### src/rtl/cpu_clock_pkg.sv
// Shared types and constants for the CPU clock-enable sequencer.
package cpu_clock_pkg;

  // Sequencer states; the encoding is visible on the state output.
  typedef enum logic [1:0] {
    ST_HALTED = 2'b00,
    ST_RUN    = 2'b01,
    ST_STEP   = 2'b10,
    ST_BURST  = 2'b11
  } cc_state_t;

  // Speed switch codes; 01 is an unused code that falls back to slow.
  localparam logic [1:0] SPEED_SLOW     = 2'b00;
  localparam logic [1:0] SPEED_SLOW_ALT = 2'b01;
  localparam logic [1:0] SPEED_FAST     = 2'b10;
  localparam logic [1:0] SPEED_FASTEST  = 2'b11;

  // Board defaults for a 50 MHz-class source clock.
  localparam int unsigned DEF_DEBOUNCE_CYCLES = 500000;
  localparam int unsigned DEF_DIV_SLOW        = 25000000;
  localparam int unsigned DEF_DIV_FAST        = 2000000;
  localparam int unsigned DEF_DIV_FASTEST     = 100000;

  // Cycles per tick for the current speed switch setting.
  function automatic logic [31:0] select_div(input logic [1:0] speed,
                                             input logic [31:0] d_slow,
                                             input logic [31:0] d_fast,
                                             input logic [31:0] d_fastest);
    case (speed)
      SPEED_FASTEST:  return d_fastest;
      SPEED_FAST:     return d_fast;
      SPEED_SLOW,
      SPEED_SLOW_ALT: return d_slow;
      default:        return d_slow;
    endcase
  endfunction

endpackage

### src/rtl/cpu_clock_controller_step_debouncer.sv
// Push-button conditioner: 2-flop synchronizer plus stability counter.
// After reset the button must be seen released for a full debounce window
// before any press is accepted, so a button held through reset never
// produces a rising edge on db.
module step_debouncer
  import cpu_clock_pkg::*;
#(
  parameter int unsigned DEBOUNCE_CYCLES = DEF_DEBOUNCE_CYCLES
) (
  input  logic source_clock,
  input  logic reset_n,
  input  logic raw,
  output logic db
);

  localparam int CNT_W = (DEBOUNCE_CYCLES > 1) ? $clog2(DEBOUNCE_CYCLES) : 1;
  localparam logic [CNT_W-1:0] CNT_MAX = CNT_W'(DEBOUNCE_CYCLES - 1);

  logic             sync1;
  logic             sync2;
  logic             armed;
  logic [CNT_W-1:0] cnt;

  // Bring the asynchronous button into the source_clock domain.
  always_ff @(posedge source_clock or negedge reset_n) begin
    if (!reset_n) begin
      sync1 <= 1'b0;
      sync2 <= 1'b0;
    end else begin
      sync1 <= raw;
      sync2 <= sync1;
    end
  end

  // Arm on a stable release, then accept a level only after it holds for the full window.
  always_ff @(posedge source_clock or negedge reset_n) begin
    if (!reset_n) begin
      armed <= 1'b0;
      db    <= 1'b0;
      cnt   <= '0;
    end else if (!armed) begin
      if (sync1 || sync2) begin
        cnt <= '0;
      end else if (cnt == CNT_MAX) begin
        armed <= 1'b1;
        cnt   <= '0;
      end else begin
        cnt <= cnt + 1'b1;
      end
    end else if (sync2 == db) begin
      cnt <= '0;
    end else if (cnt == CNT_MAX) begin
      db  <= sync2;
      cnt <= '0;
    end else begin
      cnt <= cnt + 1'b1;
    end
  end

endmodule

### src/rtl/cpu_clock_controller.sv
// CPU clock-enable sequencer: free-run at a selectable rate, single-step on
// a debounced button, fixed-length bursts, and halt on breakpoint request.
// cpu_tick is a one-cycle enable, not a derived clock.
module cpu_clock_controller
  import cpu_clock_pkg::*;
#(
  parameter int unsigned DEBOUNCE_CYCLES = DEF_DEBOUNCE_CYCLES,
  parameter int unsigned DIV_SLOW        = DEF_DIV_SLOW,
  parameter int unsigned DIV_FAST        = DEF_DIV_FAST,
  parameter int unsigned DIV_FASTEST     = DEF_DIV_FASTEST
) (
  input  logic        source_clock,
  input  logic        reset_n,
  input  logic        step,
  input  logic        run,
  input  logic [1:0]  speed,
  input  logic [15:0] burst_count,
  input  logic        burst_start,
  input  logic        halt_req,
  output logic        cpu_tick,
  output logic [1:0]  state,
  output logic        busy,
  output logic [31:0] tick_count
);

  cc_state_t   state_q;
  cc_state_t   state_d;
  logic        db;
  logic        db_q;
  logic        step_rise;
  logic [31:0] div;
  logic [31:0] div_cnt;
  logic [31:0] div_cnt_d;
  logic        tick_due;
  logic        tick_d;
  logic [15:0] remaining;
  logic [15:0] remaining_d;
  logic        busy_d;
  logic [31:0] tick_count_q;

  step_debouncer #(
    .DEBOUNCE_CYCLES(DEBOUNCE_CYCLES)
  ) u_step_debouncer (
    .source_clock(source_clock),
    .reset_n     (reset_n),
    .raw         (step),
    .db          (db)
  );

  assign step_rise = db & ~db_q;
  assign div       = select_div(speed, 32'(DIV_SLOW), 32'(DIV_FAST), 32'(DIV_FASTEST));
  // >= rather than == so a speed change to a shorter period never overshoots.
  assign tick_due  = (div_cnt >= (div - 32'd1));

  // Next state, tick decision, divider and burst bookkeeping.
  always_comb begin
    state_d     = state_q;
    tick_d      = 1'b0;
    div_cnt_d   = div_cnt;
    remaining_d = remaining;
    case (state_q)
      ST_HALTED: begin
        if (step_rise) begin
          state_d = ST_STEP;
          tick_d  = 1'b1;
        end else if (burst_start && (burst_count != 16'd0) && !halt_req) begin
          state_d     = ST_BURST;
          remaining_d = burst_count;
          div_cnt_d   = '0;
        end else if (run && !halt_req) begin
          state_d   = ST_RUN;
          div_cnt_d = '0;
        end
      end
      ST_STEP: begin
        if (!db) state_d = ST_HALTED;
      end
      ST_RUN: begin
        if (halt_req || !run) begin
          state_d = ST_HALTED;
        end else if (tick_due) begin
          tick_d    = 1'b1;
          div_cnt_d = '0;
        end else begin
          div_cnt_d = div_cnt + 32'd1;
        end
      end
      ST_BURST: begin
        if (halt_req) begin
          state_d = ST_HALTED;
        end else if (tick_due) begin
          tick_d      = 1'b1;
          div_cnt_d   = '0;
          remaining_d = remaining - 16'd1;
          if (remaining == 16'd1) state_d = ST_HALTED;
        end else begin
          div_cnt_d = div_cnt + 32'd1;
        end
      end
      default: state_d = ST_HALTED;
    endcase
    busy_d = (state_d == ST_RUN) || (state_d == ST_BURST);
  end

  // Sequencer registers; every output is taken straight from a flop.
  always_ff @(posedge source_clock or negedge reset_n) begin
    if (!reset_n) begin
      state_q      <= ST_HALTED;
      db_q         <= 1'b0;
      div_cnt      <= '0;
      remaining    <= '0;
      cpu_tick     <= 1'b0;
      busy         <= 1'b0;
      tick_count_q <= '0;
    end else begin
      state_q   <= state_d;
      db_q      <= db;
      div_cnt   <= div_cnt_d;
      remaining <= remaining_d;
      cpu_tick  <= tick_d;
      busy      <= busy_d;
      if (tick_d) tick_count_q <= tick_count_q + 32'd1;
    end
  end

  assign state      = state_q;
  assign tick_count = tick_count_q;

endmodule

### config.mk
export PLATFORM = ihp-sg13g2
export DESIGN_NAME = cpu_clock_controller
export DESIGN_NICKNAME = d
export VERILOG_FILES = /design/src/rtl/cpu_clock_pkg.sv /design/src/rtl/cpu_clock_controller_step_debouncer.sv /design/src/rtl/cpu_clock_controller.sv
export SDC_FILE = /design/constraint.sdc
export NUM_CORES = 1
export LEC_CHECK = 0
export BUFFER_PORTS_ARGS = -buffer_cell sg13g2_buf_2
export CAP_MARGIN = 20
export CORE_MARGIN = 20
export CORE_UTILIZATION = 40
export CTS_CLUSTER_DIAMETER = 50
export CTS_CLUSTER_SIZE = 8
export DETAILED_ROUTE_END_ITERATION = 8
export GPL_TIMING_DRIVEN = 0
export PLACE_DENSITY = 0.59
export SKIP_LAST_GASP = 1
export SYNTH_ARGS = -nofsm -noshare
export SYNTH_HDL_FRONTEND = slang
export SYNTH_SLANG_ARGS = --single-unit
export TNS_END_PERCENT = 50
### constraint.sdc
create_clock -name source_clock -period 2.57 [get_ports source_clock]
set_input_delay 0.771 -clock source_clock [delete_from_list [all_inputs] [get_ports source_clock]]
set_output_delay 0.771 -clock source_clock [all_outputs]
set_load 0.05 [all_outputs]
==> results of run 1 <==
[metrics by stage]
stage / instance area, um2 / util (%)
2_1_floorplan: 9880 / -
5_1_grt: 11400 / 48.2
6_report: 11400 / 48.2
4_1_cts: 11400 / 48.2
3_3_place_gp: 10400 / 43.8
3_5_place_dp: 10600 / 44.8
[routing by layer]
layer	routed length [um]	track usage, %	vias to the layer above	part of all wire [%]
Metal5	0	0	-	0
Metal4	345	0.0342	0	1.8
Metal3	8600	10.6	62	46
Metal2	9800	16.1	2086	52
Metal1	-	-	2388	-
[cells by family (layout without fill, tap and decap cells)]
| kind of cell | after synthesis | count (layout) |
|---|---|---|
| multiplexers | 1 | 1 |
| AND/OR/NAND/NOR | 276 | 276 |
| AO/OA/AOI/OAI | 102 | 102 |
| XOR/XNOR | 58 | 58 |
| flip-flops | 100 | 100 |
| buffers and inverters | 67 | 186 |
[cell usage in the layout (no fill, tap or decap), types with 19 or more instances in the layout]
| master | n |
|---|---|
| nor2_1 | 66 |
| buf_1 | 51 |
| buf_2 | 65 |
| o21ai_1 | 49 |
| a21oi_1 | 19 |
| xnor2_1 | 31 |
| nor3_1 | 21 |
| dfrbpq_1 | 100 |
| inv_1 | 49 |
| nand2_1 | 48 |
| xor2_1 | 27 |
| nand3_1 | 27 |
[synth_stat cells, types with 14 or more instances]
master / instances
inv_1: 37
dfrbpq_1: 100
nand3_1: 27
nor2b_1: 14
nor4_1: 18
xor2_1: 27
buf_1: 18
o21ai_1: 49
a21oi_1: 19
nor3_1: 21
a22oi_1: 18
nand2_1: 48
nor2_1: 66
xnor2_1: 31
[final timing paths]
kind,from,to,slack [ps],cells after the start
min reg2reg,u_step_debouncer.sync1$_DFF_PN0_,u_step_debouncer.sync2$_DFF_PN0_,220,0
min in group asynchronous,reset_n,remaining[3]$_DFFE_PN0P_,890,2
max reg2reg,div_cnt[0]$_DFFE_PN0P_,tick_count[30]$_DFFE_PN0P_,260,13
max,speed[1],div_cnt[15]$_DFFE_PN0P_,100,13
min,u_step_debouncer.sync1$_DFF_PN0_,u_step_debouncer.sync2$_DFF_PN0_,220,0
max in group asynchronous,reset_n,div_cnt[11]$_DFFE_PN0P_,1130,4
[worst max-delay path: cells and delay by family]
family	cells	cell delay (ps)
AOI/OAI and AO/OA	6	820
buffers and inverters	6	790
and+or+nand+nor	1	240
[registers in the layout, indices dropped and copies added (netlist names)]
name and flops:
tick_count 32, div_cnt 25, u_step_debouncer.cnt 19, remaining 16, busy 1, cpu_tick 1, db_q 1, state 1
u_step_debouncer.armed 1, u_step_debouncer.db 1, u_step_debouncer.sync1 1, u_step_debouncer.sync2 1
[area by class of cell]
| cell class | instances | area (um2) |
|---|---|---|
| repair buffers | 90 | 757 |
| flip-flops and latches | 100 | 4900 |
| clock buffers | 17 | 749 |
| fillers | 1389 | 12300 |
| plain buffers | 30 | 310 |
| clock inverters | 12 | 65.3 |
| inverters | 37 | 201 |
| multi-input cells | 437 | 4470 |
[where the power goes]
| part | switching (W) | total [W] | internal [W] |
|---|---|---|---|
| sequential | 0.0000707 | 0.00228 | 0.00221 |
| combinational | 0.000162 | 0.000264 | 0.000101 |
| clock | 0.000467 | 0.00141 | 0.000945 |
| total | 0.000700 | 0.00395 | 0.00325 |
==> summary.md, run 1 <==
| Metric | Value |
|---|---|
| Mapped Area | `9880 um2` |
| Vias in the first global route | `4669` |
| Sequential area share after synthesis | `roughly 50%` |
| HP Class | `reg -> reg` |
| Post-DP HPWL | `14.5 mm` |
| Post-Place Setup Slack | `-157 ps` |
| Post-layout nets | `roughly 740` |
| Peak VDD IR | `around 4.1 mV` |
| Unrepaired setup endpoints after global routing | `no` |
| Gates resized, CTS repair | `0` |
| ANT nets after route | `0` |
| DIE AREA | `38900 um2` |
| Failing checks | `max-fanout violations` |
| Post-CTS setup buffer count | `0` |
| Simple-gate portion of the synthesized area | `between 20% and 30%` |
| Area delta synth->final | `15.9%` |
| Well Taps | `0` |
| Overall Power | `0.00395 W` |
| Min Tclk post-route | `around 2500 ps` |
| Drt initial violations | `205` |
| Setup ws final | `99.8 ps` |
| Fmax | `~0.40 GHz` |
| Clk pin slew, worst setup/hold paths | `30 ps` |
| Worst-Margin Slew | `349 ps` |
| Most used cell, CP | `buf_2` |
| # setup viols final | `0` |
| Root Driver | `buf_8` |
| Status | `finished with violations` |
| CP max stage cell | `or4_1` |
| Final Slew Violations | `0` |
| Synth Flop Type | `dfrbpq_1` |
| Core Box Area | `23700 um2` |
| Combinational family with the most area after synthesis | `simple AND/OR/NAND/NOR gates` |
| Site row count | `40` |
| Final WL | `18.7 mm` |
| Power Dens Cells | `345 nW/um2` |
| CTS tree | `built` |
| Crit-path max FO | `8` |
| DRC errors left | `0` |
| Crit share post-route | `between 90 and 100%` |
| I/O pin count | `60` |
| Crit. End Element | `flop` |
| Htree depth | `4` |
| DIE WIDTH | `197 um` |
| Share of the synthesized area in the top cell type | `49.6%` |
| Dominant cell type by area after synthesis | `dfrbpq_1` |
| WHS | `219 ps` |
| Final clock skew | `between 8 and 9 ps` |
| Antenna cells | `0` |
| CTS max path bufs | `2` |
| Finished Layout Cells | `723` |
| PortBufs | `57` |
| Arr. time, crit path | `2630 ps` |
| Total number of vias | `4536` |
| CTS Buf Count | `17` |
| Synth Register Bits | `100` |
| Post-synthesis xor/xnor area fraction | `under 10%` |
| Max_cap viols | `0` |
| Gr usage total | `6.54%` |
| Critical path class | `in -> reg` |
| Crit-path cells | `buf_2 -> buf_1 -> inv_1 -> or4_1 -> a221oi_1 -> o21ai_1 -> a21o_1 -> buf_2 -> a21oi_2 -> buf_2 -> buf_1 -> a21oi_1 -> o21ai_1` |
| Slowest cell delay on critical path | `around 240 ps` |
| Synth area leaders | `dfrbpq_1 (50%), nor2_1 (4.8%), xnor2_1 (4.6%), o21ai_1 (4.5%), xor2_1 (4.0%)` |
| Setup TNS | `0 ps` |
| Initial Util | `41.6%` |
| Antenna violations before repair | `0` |
| Complex-gate fraction of the synthesized area | `10.3%` |
| Number of distinct library cells after synthesis | `36` |
| # clock sinks | `100` |
| Post-DR vias/cell | `roughly 6.3` |
| Synth warn | `1` |
| Routed WL per cell | `25.9 um` |
| First-pass GRT wire length | `30.1 mm` |
| Crit path required time | `2730 ps` |
| Syn_nets | `628` |
| Total grt overflow | `0` |
| Largest net degree at the start of global routing | `17` |
| Cell total after placement | `694` |
| Leak | `826 nW` |
| Clk Latency, worst-skew pair | `roughly 300 ps` |
| Slew HR | `86.1%` |
| Hold Buf Count CTS | `0` |
| Hold Fails Final Rpt | `0` |
| Post-synthesis mux area share | `less than 1%` |
| Mapped Avg Cell Area | `16.4 um2` |
| Syn Inst Count | `604` |
| Ratio of cells with drive above 1 in the final layout | `14.2%` |
| Chip height | `approximately 200 um` |
| Router iterations before antenna repair | `4` |
| Worst Setup Start Kind | `input port` |
| Pins over their fanout limit | `1` |
| Routability cong. | `0.518` |
Note: power is estimated with default switching activity, not from simulation.
==> run 2: changes to the inputs <==
--- a/config.mk
+++ b/config.mk
@@ -12,8 +12,9 @@
 export CTS_CLUSTER_DIAMETER = 50
 export CTS_CLUSTER_SIZE = 8
 export DETAILED_ROUTE_END_ITERATION = 8
-export GPL_TIMING_DRIVEN = 0
+export GPL_TIMING_DRIVEN = 1
 export PLACE_DENSITY = 0.59
+export REMOVE_ABC_BUFFERS = 1
 export SKIP_LAST_GASP = 1
 export SYNTH_ARGS = -nofsm -noshare
 export SYNTH_HDL_FRONTEND = slang
==> run 2 against run 1 <==
  * The flow still finishes with violations (max-fanout violations)
  * Utilization shrank 0.63 points
  * Total power is essentially flat
  * Design area shrank 1.3%
  * Combinational power fell by 3%
  * Final cell count is 1.8% lower
  * Non-clock buffer count shrank 13
  * Sequential share of layout area is 0.56 points higher
  * Sequential power barely moved
  * Die area stayed put
  * Worst setup slack better by 360 ps
  * Clock skew grew 4.0 ps
  * Flip-flop and latch count unchanged
  * Highest routed layer unchanged
==> summary.md, run 2 (synthesis results as in run 1) <==
| Metric | Value |
|---|---|
| Hold Fails Final Rpt | `0 (unchanged)` |
| CTS max path bufs | `2 (unchanged)` |
| DIE AREA | `38900 um2 (unchanged)` |
| Metal4 Routed Length | `378 um (+9.6%)` |
| Total grt overflow | `0 (unchanged)` |
| Worst R2R Setup Slack | `600 ps (+340 ps)` |
| CTS Buf Count | `17 (unchanged)` |
| Seq pwr share | `57.5% (about the same)` |
| R2r endpoint | `remaining[14]$_DFFE_PN0P_` |
| Total number of vias | `4515 (-0.46%)` |
| Commonest non-fill, non-tap cell in the layout | `dfrbpq_1` |
| Ratio of cells with drive above 1 in the final layout | `13.8% (-0.44 points)` |
| Htree depth | `4 (unchanged)` |
| Slowest cell delay on critical path | `220 ps (-20 ps)` |
| Routed WL per cell | `25.4 um (-2.1%)` |
| Antenna violations before repair | `0 (unchanged)` |
| Root Driver | `buf_8` |
| Gates resized, CTS repair | `0 (unchanged)` |
| Final Slew Violations | `0 (unchanged)` |
| Status | `finished with violations` |
| Drt initial violations | `266 (+30%)` |
| Largest net degree at the start of global routing | `17 (unchanged)` |
| Crit-path cells | `buf_2 -> buf_1 -> nand2_1 -> a21o_1 -> a221oi_1 -> o21ai_1 -> a21oi_1 -> o21ai_1 -> buf_1 -> or4_1 -> o21ai_1` |
| Routability cong. | `0.528 (+1.9%)` |
| CP max stage cell | `or4_1` |
| Well Taps | `0 (unchanged)` |
| Worst reg-to-reg path cell count | `9 (-4)` |
| Router iterations before antenna repair | `4 (unchanged)` |
| Peak VDD IR | `6.35 mV (+57%)` |
| HP Class | `reg -> reg` |
| Switching part of the total power | `17.7% (+0.041 points)` |
| Min Tclk post-route | `2110 ps (-362 ps)` |
| Initial Util | `41.6% (unchanged)` |
| Worst Hold End | `u_step_debouncer.sync2$_DFF_PN0_` |
| Post-DR vias/cell | `6.36 (+1.4%)` |
| Arr. time, crit path | `2270 ps (-360 ps)` |
| Core Box Area | `23700 um2 (unchanged)` |
| Post-layout nets | `724 (-1.8%)` |
| Hold Path Depth | `0 (unchanged)` |
| Area delta synth->final | `14.4%` |
| # clock sinks | `100 (unchanged)` |
| Post-DP Area | `10500 um2 (-1.4%)` |
| DRC errors left | `0 (unchanged)` |
| I/O pin count | `60 (unchanged)` |
| Fmax | `0.474 GHz (+17%)` |
| Site row count | `40 (unchanged)` |
| Most frequent cells in the layout | `dfrbpq_1 (100), nor2_1 (66), buf_2 (61)` |
| Min-delay src | `u_step_debouncer.sync1$_DFF_PN0_` |
| Final clock skew | `12.0 ps (+3.96 ps)` |
| Max FFs per register | `32 (unchanged)` |
| Reg2Reg Launch Point | `div_cnt[0]$_DFFE_PN0P_` |
| Crit path required time | `2730 ps (about the same)` |
| PortBufs | `59 (+3.5%)` |
| Metal3 WL | `8.35 mm (-2.8%)` |
| Clk pin slew, worst setup/hold paths | `30 ps (about the same)` |
| Comb pwr share | `6.4% (-0.3 points)` |
| Worst Setup Start Kind | `input port` |
| Pins over their fanout limit | `1 (unchanged)` |
| Crit-path max FO | `8 (unchanged)` |
| CTS tree | `built` |
| First-pass GRT wire length | `29.4 mm (-2.5%)` |
| Cell-internal power | `0.00325 W (about the same)` |
| Most used cell, CP | `o21ai_1` |
| Worst-Margin Slew | `319 ps (-30.3 ps)` |
| Hold Buf Count CTS | `0 (unchanged)` |
| Chip height | `197 um (unchanged)` |
| Crit. End Element | `flop` |
| Metal2 WL | `9.29 mm (-5.2%)` |
| Unrepaired setup endpoints after global routing | `no` |
| DIE WIDTH | `197 um (unchanged)` |
| Final WL | `18.0 mm (-3.9%)` |
| Failing checks | `max-fanout violations` |
| Post-Place Setup Slack | `171 ps (+328 ps)` |
| Slew HR | `87.3% (+1.2 points)` |
| Crit share post-route | `82.0% (-14 points)` |
| Setup TNS | `0 ps (unchanged)` |
| Vias in the first global route | `4724 (+1.2%)` |
| Post-DP HPWL | `14.1 mm (-2.4%)` |
| Clock group share of total power | `36.0% (+0.3 points)` |
| Power Dens Cells | `350 nW/um2 (+1.3%)` |
| # setup viols final | `0 (unchanged)` |
| Post-CTS setup buffer count | `0 (unchanged)` |
| Leak | `837 nW (+1.3%)` |
| Setup ws final | `462 ps (+362 ps)` |
| Max_cap viols | `0 (unchanged)` |
| NetSw | `0.000702 W (+0.25%)` |
| Clk Latency, worst-skew pair | `300 ps (about the same)` |
| Critical path class | `in -> reg` |
| Post-route cell area | `11300 um2 (-1.3%)` |
| Antenna cells | `0 (unchanged)` |
| Gr usage total | `6.30% (-0.23 points)` |
| ANT nets after route | `0 (unchanged)` |
==> run 2: cell types whose count changed in the layout (fill, tap and decap cells not counted), sizes merged <==
cell / previous run / this run
buf: 137 / 124
==> run 2: worst max-delay path, delay by kind of cell <==
family	cells	cell delay, ps
AND/OR/NAND/NOR	2	320
AO/OA/AOI/OAI	6	790
buffers and inverters	3	380
==> run 2: worst max path at each step <==
| stage | start | slack, ps | cells past startpoint | to |
|---|---|---|---|---|
| global placement | speed[1] | 210 | 10 | remaining[15]$_DFFE_PN0P_ |
| floorplan | speed[1] | 20 | 8 | tick_count[16]$_DFFE_PN0P_ |
| global route | speed[1] | 330 | 11 | div_cnt[13]$_DFFE_PN0P_ |
| CTS | speed[1] | 490 | 10 | remaining[14]$_DFFE_PN0P_ |
| detailed placement | speed[1] | 170 | 10 | remaining[14]$_DFFE_PN0P_ |
| finish | speed[1] | 460 | 11 | div_cnt[15]$_DFFE_PN0P_ |
==> run 2: metrics by stage <==
step	utilization [%]	cells	power, W	hold WS, ps
final	47.6	710	0.00395	220
after global routing	47.6	710	0.00407	235
after CTS	47.6	710	0.00397	224
after detailed placement	44.2	681	0.00254	215
after global placement	44.2	681	0.00254	211
after floorplan	-	574	0.00243	201
==> run 2: final cells by class <==
| class | count | area [um2] |
|---|---|---|
| clock buffer | 17 | 749 |
| clock inverter | 12 | 65.3 |
| fill | 1385 | 12400 |
| inverter | 37 | 201 |
| multi-input combinational | 437 | 4470 |
| sequential | 100 | 4900 |
| timing repair buffer | 107 | 918 |
==> run 2: power by group through the flow <==
stage | Sequential [W] | Clock [W] | Combinational, W
5_1_grt | 0.00228 | 0.00150 | 0.000285
3_5_place_dp | 0.00229 | 0 | 0.000254
6_report | 0.00227 | 0.00142 | 0.000255
2_1_floorplan | 0.00228 | 0 | 0.000143
4_1_cts | 0.00227 | 0.00145 | 0.000254
3_3_place_gp | 0.00229 | 0 | 0.000250
==> run 2: layer usage <==
metal,vias up,track usage (%),share of wire (%)
Metal1,2353,-,-
Metal2,2075,15.1,52
Metal3,87,10.6,46
Metal4,0,0,2.1
Metal5,-,0,0
==> run 3: changes to the inputs <==
==> constraint.sdc (replaced) <==
create_clock -name source_clock -period 2 [get_ports source_clock]
set_input_delay 0.6 -clock source_clock [delete_from_list [all_inputs] [get_ports source_clock]]
set_output_delay 0.6 -clock source_clock [all_outputs]
set_load 0.05 [all_outputs]
==> run 3 against run 2 <==
  * The flow still finishes with violations (max-fanout violations)
  * Count of clock-buffer cells in the layout did not move
  * Sequential share of layout area fell by 1.4 points
  * Worst setup slack got worse by 310 ps
  * Global-route usage rose by 0.085 points
  * Die area did not move
  * Design area rose by 3.4%
  * First-iteration DRC count rose by 4.1%
  * Wire length rose by 2.6%
  * Clock power rose by 29%
  * Total power rose by 29%
  * Utilization rose by 1.6 points
  * Critical path type is now reg -> reg
  * Critical endpoint is now tick_count[15]$_DFFE_PN0P_
==> summary.md, run 3 (synthesis results as in run 1) <==
| Metric | Value |
|---|---|
| Post-CTS setup buffer count | `0 (unchanged)` |
| DIE WIDTH | `197 um (unchanged)` |
| CTS max path bufs | `2 (unchanged)` |
| Gates resized, CTS repair | `0 (unchanged)` |
| Total number of vias | `4625 (+2.4%)` |
| Failing checks | `max-fanout violations` |
| DIE AREA | `38900 um2 (unchanged)` |
| Pins over their fanout limit | `1 (unchanged)` |
| Area delta synth->final | `18.3%` |
| Vias in the first global route | `4672 (-1.1%)` |
| Routability cong. | `0.524 (-0.66%)` |
| Fillers | `1396 (+0.79%)` |
| Post-Place Setup Slack | `-122 ps (-293 ps)` |
| Post-DP HPWL | `14.4 mm (+2.2%)` |
| ANT nets after route | `0 (unchanged)` |
| Antenna violations before repair | `0 (unchanged)` |
| I/O pin count | `60 (unchanged)` |
| Power Dens Cells | `437 nW/um2 (+25%)` |
| Worst-Margin Slew | `310 ps (-9.18 ps)` |
| Post-layout nets | `762 (+5.2%)` |
| Worst R2R Setup Slack | `150 ps (-450 ps)` |
| Fmax | `0.541 GHz` |
| Gr usage total | `6.39% (+0.085 points)` |
| Min Tclk post-route | `1850 ps` |
| First-pass GRT wire length | `29.4 mm (+0.25%)` |
| Setup ws final | `151 ps (-311 ps)` |
| DRC errors left | `0 (unchanged)` |
| CTS tree | `built` |
| Slew HR | `87.6% (+0.37 points)` |
| Post-DR vias/cell | `6.18 (-2.8%)` |
| Hold Fails Final Rpt | `0 (unchanged)` |
| Peak VDD IR | `19.8 mV (+210%)` |
| Max_cap viols | `0 (unchanged)` |
| Max FFs per register | `32 (unchanged)` |
| Clk Latency, worst-skew pair | `300 ps (about the same)` |
| Site row count | `40 (unchanged)` |
| Critical path class | `reg -> reg` |
| WHS | `218 ps (-2.68 ps)` |
| Core Box Area | `23700 um2 (unchanged)` |
| Crit-path max FO | `8 (unchanged)` |
| # setup viols final | `0 (unchanged)` |
| # clock sinks | `100 (unchanged)` |
| Root Driver | `buf_8` |
| Initial Util | `41.6% (unchanged)` |
| Total grt overflow | `0 (unchanged)` |
| Crit share post-route | `92.4%` |
| Arr. time, crit path | `2020 ps (-250 ps)` |
| Metal2 WL | `9.64 mm (+3.8%)` |
| Commonest non-fill, non-tap cell in the layout | `dfrbpq_1` |
| Antenna cells | `0 (unchanged)` |
| Metal4 Routed Length | `470 um (+24%)` |
| Final clock skew | `9.05 ps (-2.95 ps)` |
| Crit. End Element | `flop` |
| Routed WL per cell | `24.7 um (-2.7%)` |
| Hold Buf Count CTS | `0 (unchanged)` |
| Worst Setup Start Kind | `flop` |
| Chip height | `197 um (unchanged)` |
| Ratio of cells with drive above 1 in the final layout | `15.4% (+1.6 points)` |
| Unrepaired setup endpoints after global routing | `no` |
| Htree depth | `4 (unchanged)` |
| Crit path required time | `2170 ps (-560 ps)` |
| Drt initial violations | `277 (+4.1%)` |
| CTS Buf Count | `17 (unchanged)` |
| Clk pin slew, worst setup/hold paths | `30 ps (about the same)` |
| Largest net degree at the start of global routing | `17 (unchanged)` |
| Fin util | `49.2% (+1.6 points)` |
| Most frequent cells in the layout | `dfrbpq_1 (100), buf_2 (71), nor2_1 (66)` |
| Final WL | `18.5 mm (+2.6%)` |
| Status | `finished with violations` |
| Metal3 WL | `8.36 mm (+0.13%)` |
| PortBufs | `59 (unchanged)` |
| Overall Power | `0.00511 W (+29%)` |
| Leak | `811 nW (-3.1%)` |
| HP Class | `reg -> reg` |
| Final Slew Violations | `0 (unchanged)` |
| Well Taps | `0 (unchanged)` |
| Router iterations before antenna repair | `4 (unchanged)` |
[run 3: metal layers]
metal	vias to the layer above	track usage, %	share of wire [%]
Metal1	2431	-	-
Metal5	-	0	0
Metal3	99	10.4	45
Metal2	2095	15.7	52
Metal4	0	0	2.5
[run 3: power breakdown]
group	total (W)	internal [W]	switching, W
sequential	0.00292	0.00283	0.0000864
combinational	0.000359	0.000150	0.000209
clock	0.00183	0.00122	0.000613
[run 3: path summary, 6_finish.rpt]
kind	from	end	cells after the start
worst max-delay path	div_cnt[0]$_DFFE_PN0P_	tick_count[15]$_DFFE_PN0P_	10
worst min-delay path	u_step_debouncer.sync1$_DFF_PN0_	u_step_debouncer.sync2$_DFF_PN0_	0
worst max register to register	div_cnt[0]$_DFFE_PN0P_	tick_count[15]$_DFFE_PN0P_	10
worst min register to register	u_step_debouncer.sync1$_DFF_PN0_	u_step_debouncer.sync2$_DFF_PN0_	0
max in group asynchronous	reset_n	div_cnt[15]$_DFFE_PN0P_	3
min in group asynchronous	reset_n	tick_count[8]$_DFFE_PN0P_	2
[run 3: stage by stage]
| stage | cell area [um2] | cells | TNS [ps] |
|---|---|---|---|
| 6_report | 11700 | 748 | 0 |
| 5_1_grt | 11700 | 748 | 0 |
| 4_1_cts | 11700 | 747 | 0 |
| 3_5_place_dp | 10900 | 718 | -2790 |
| 3_3_place_gp | 10900 | 718 | -1910 |
| 2_1_floorplan | 9570 | 574 | -8470 |
[run 3: worst max-delay path, stage by stage (launching register included)]
cell      delay [ps]
dfrbpq_1         220
and3_1           210
nand4_1          210
a21o_1           150
o21ai_1          150
and3_2           180
o21ai_1           90
buf_8            100
buf_1             80
nor4_1           180
xor2_1           140
[run 3: layout make-up]
type	instances	area (um2)	area share, %
clock buffer	17	749	6.42
sequential	100	4900	41.9
multi-input combinational	437	4470	38.2
timing repair buffer	145	1300	11.1
clock inverter	12	65.3	0.559
inverter	37	201	1.72
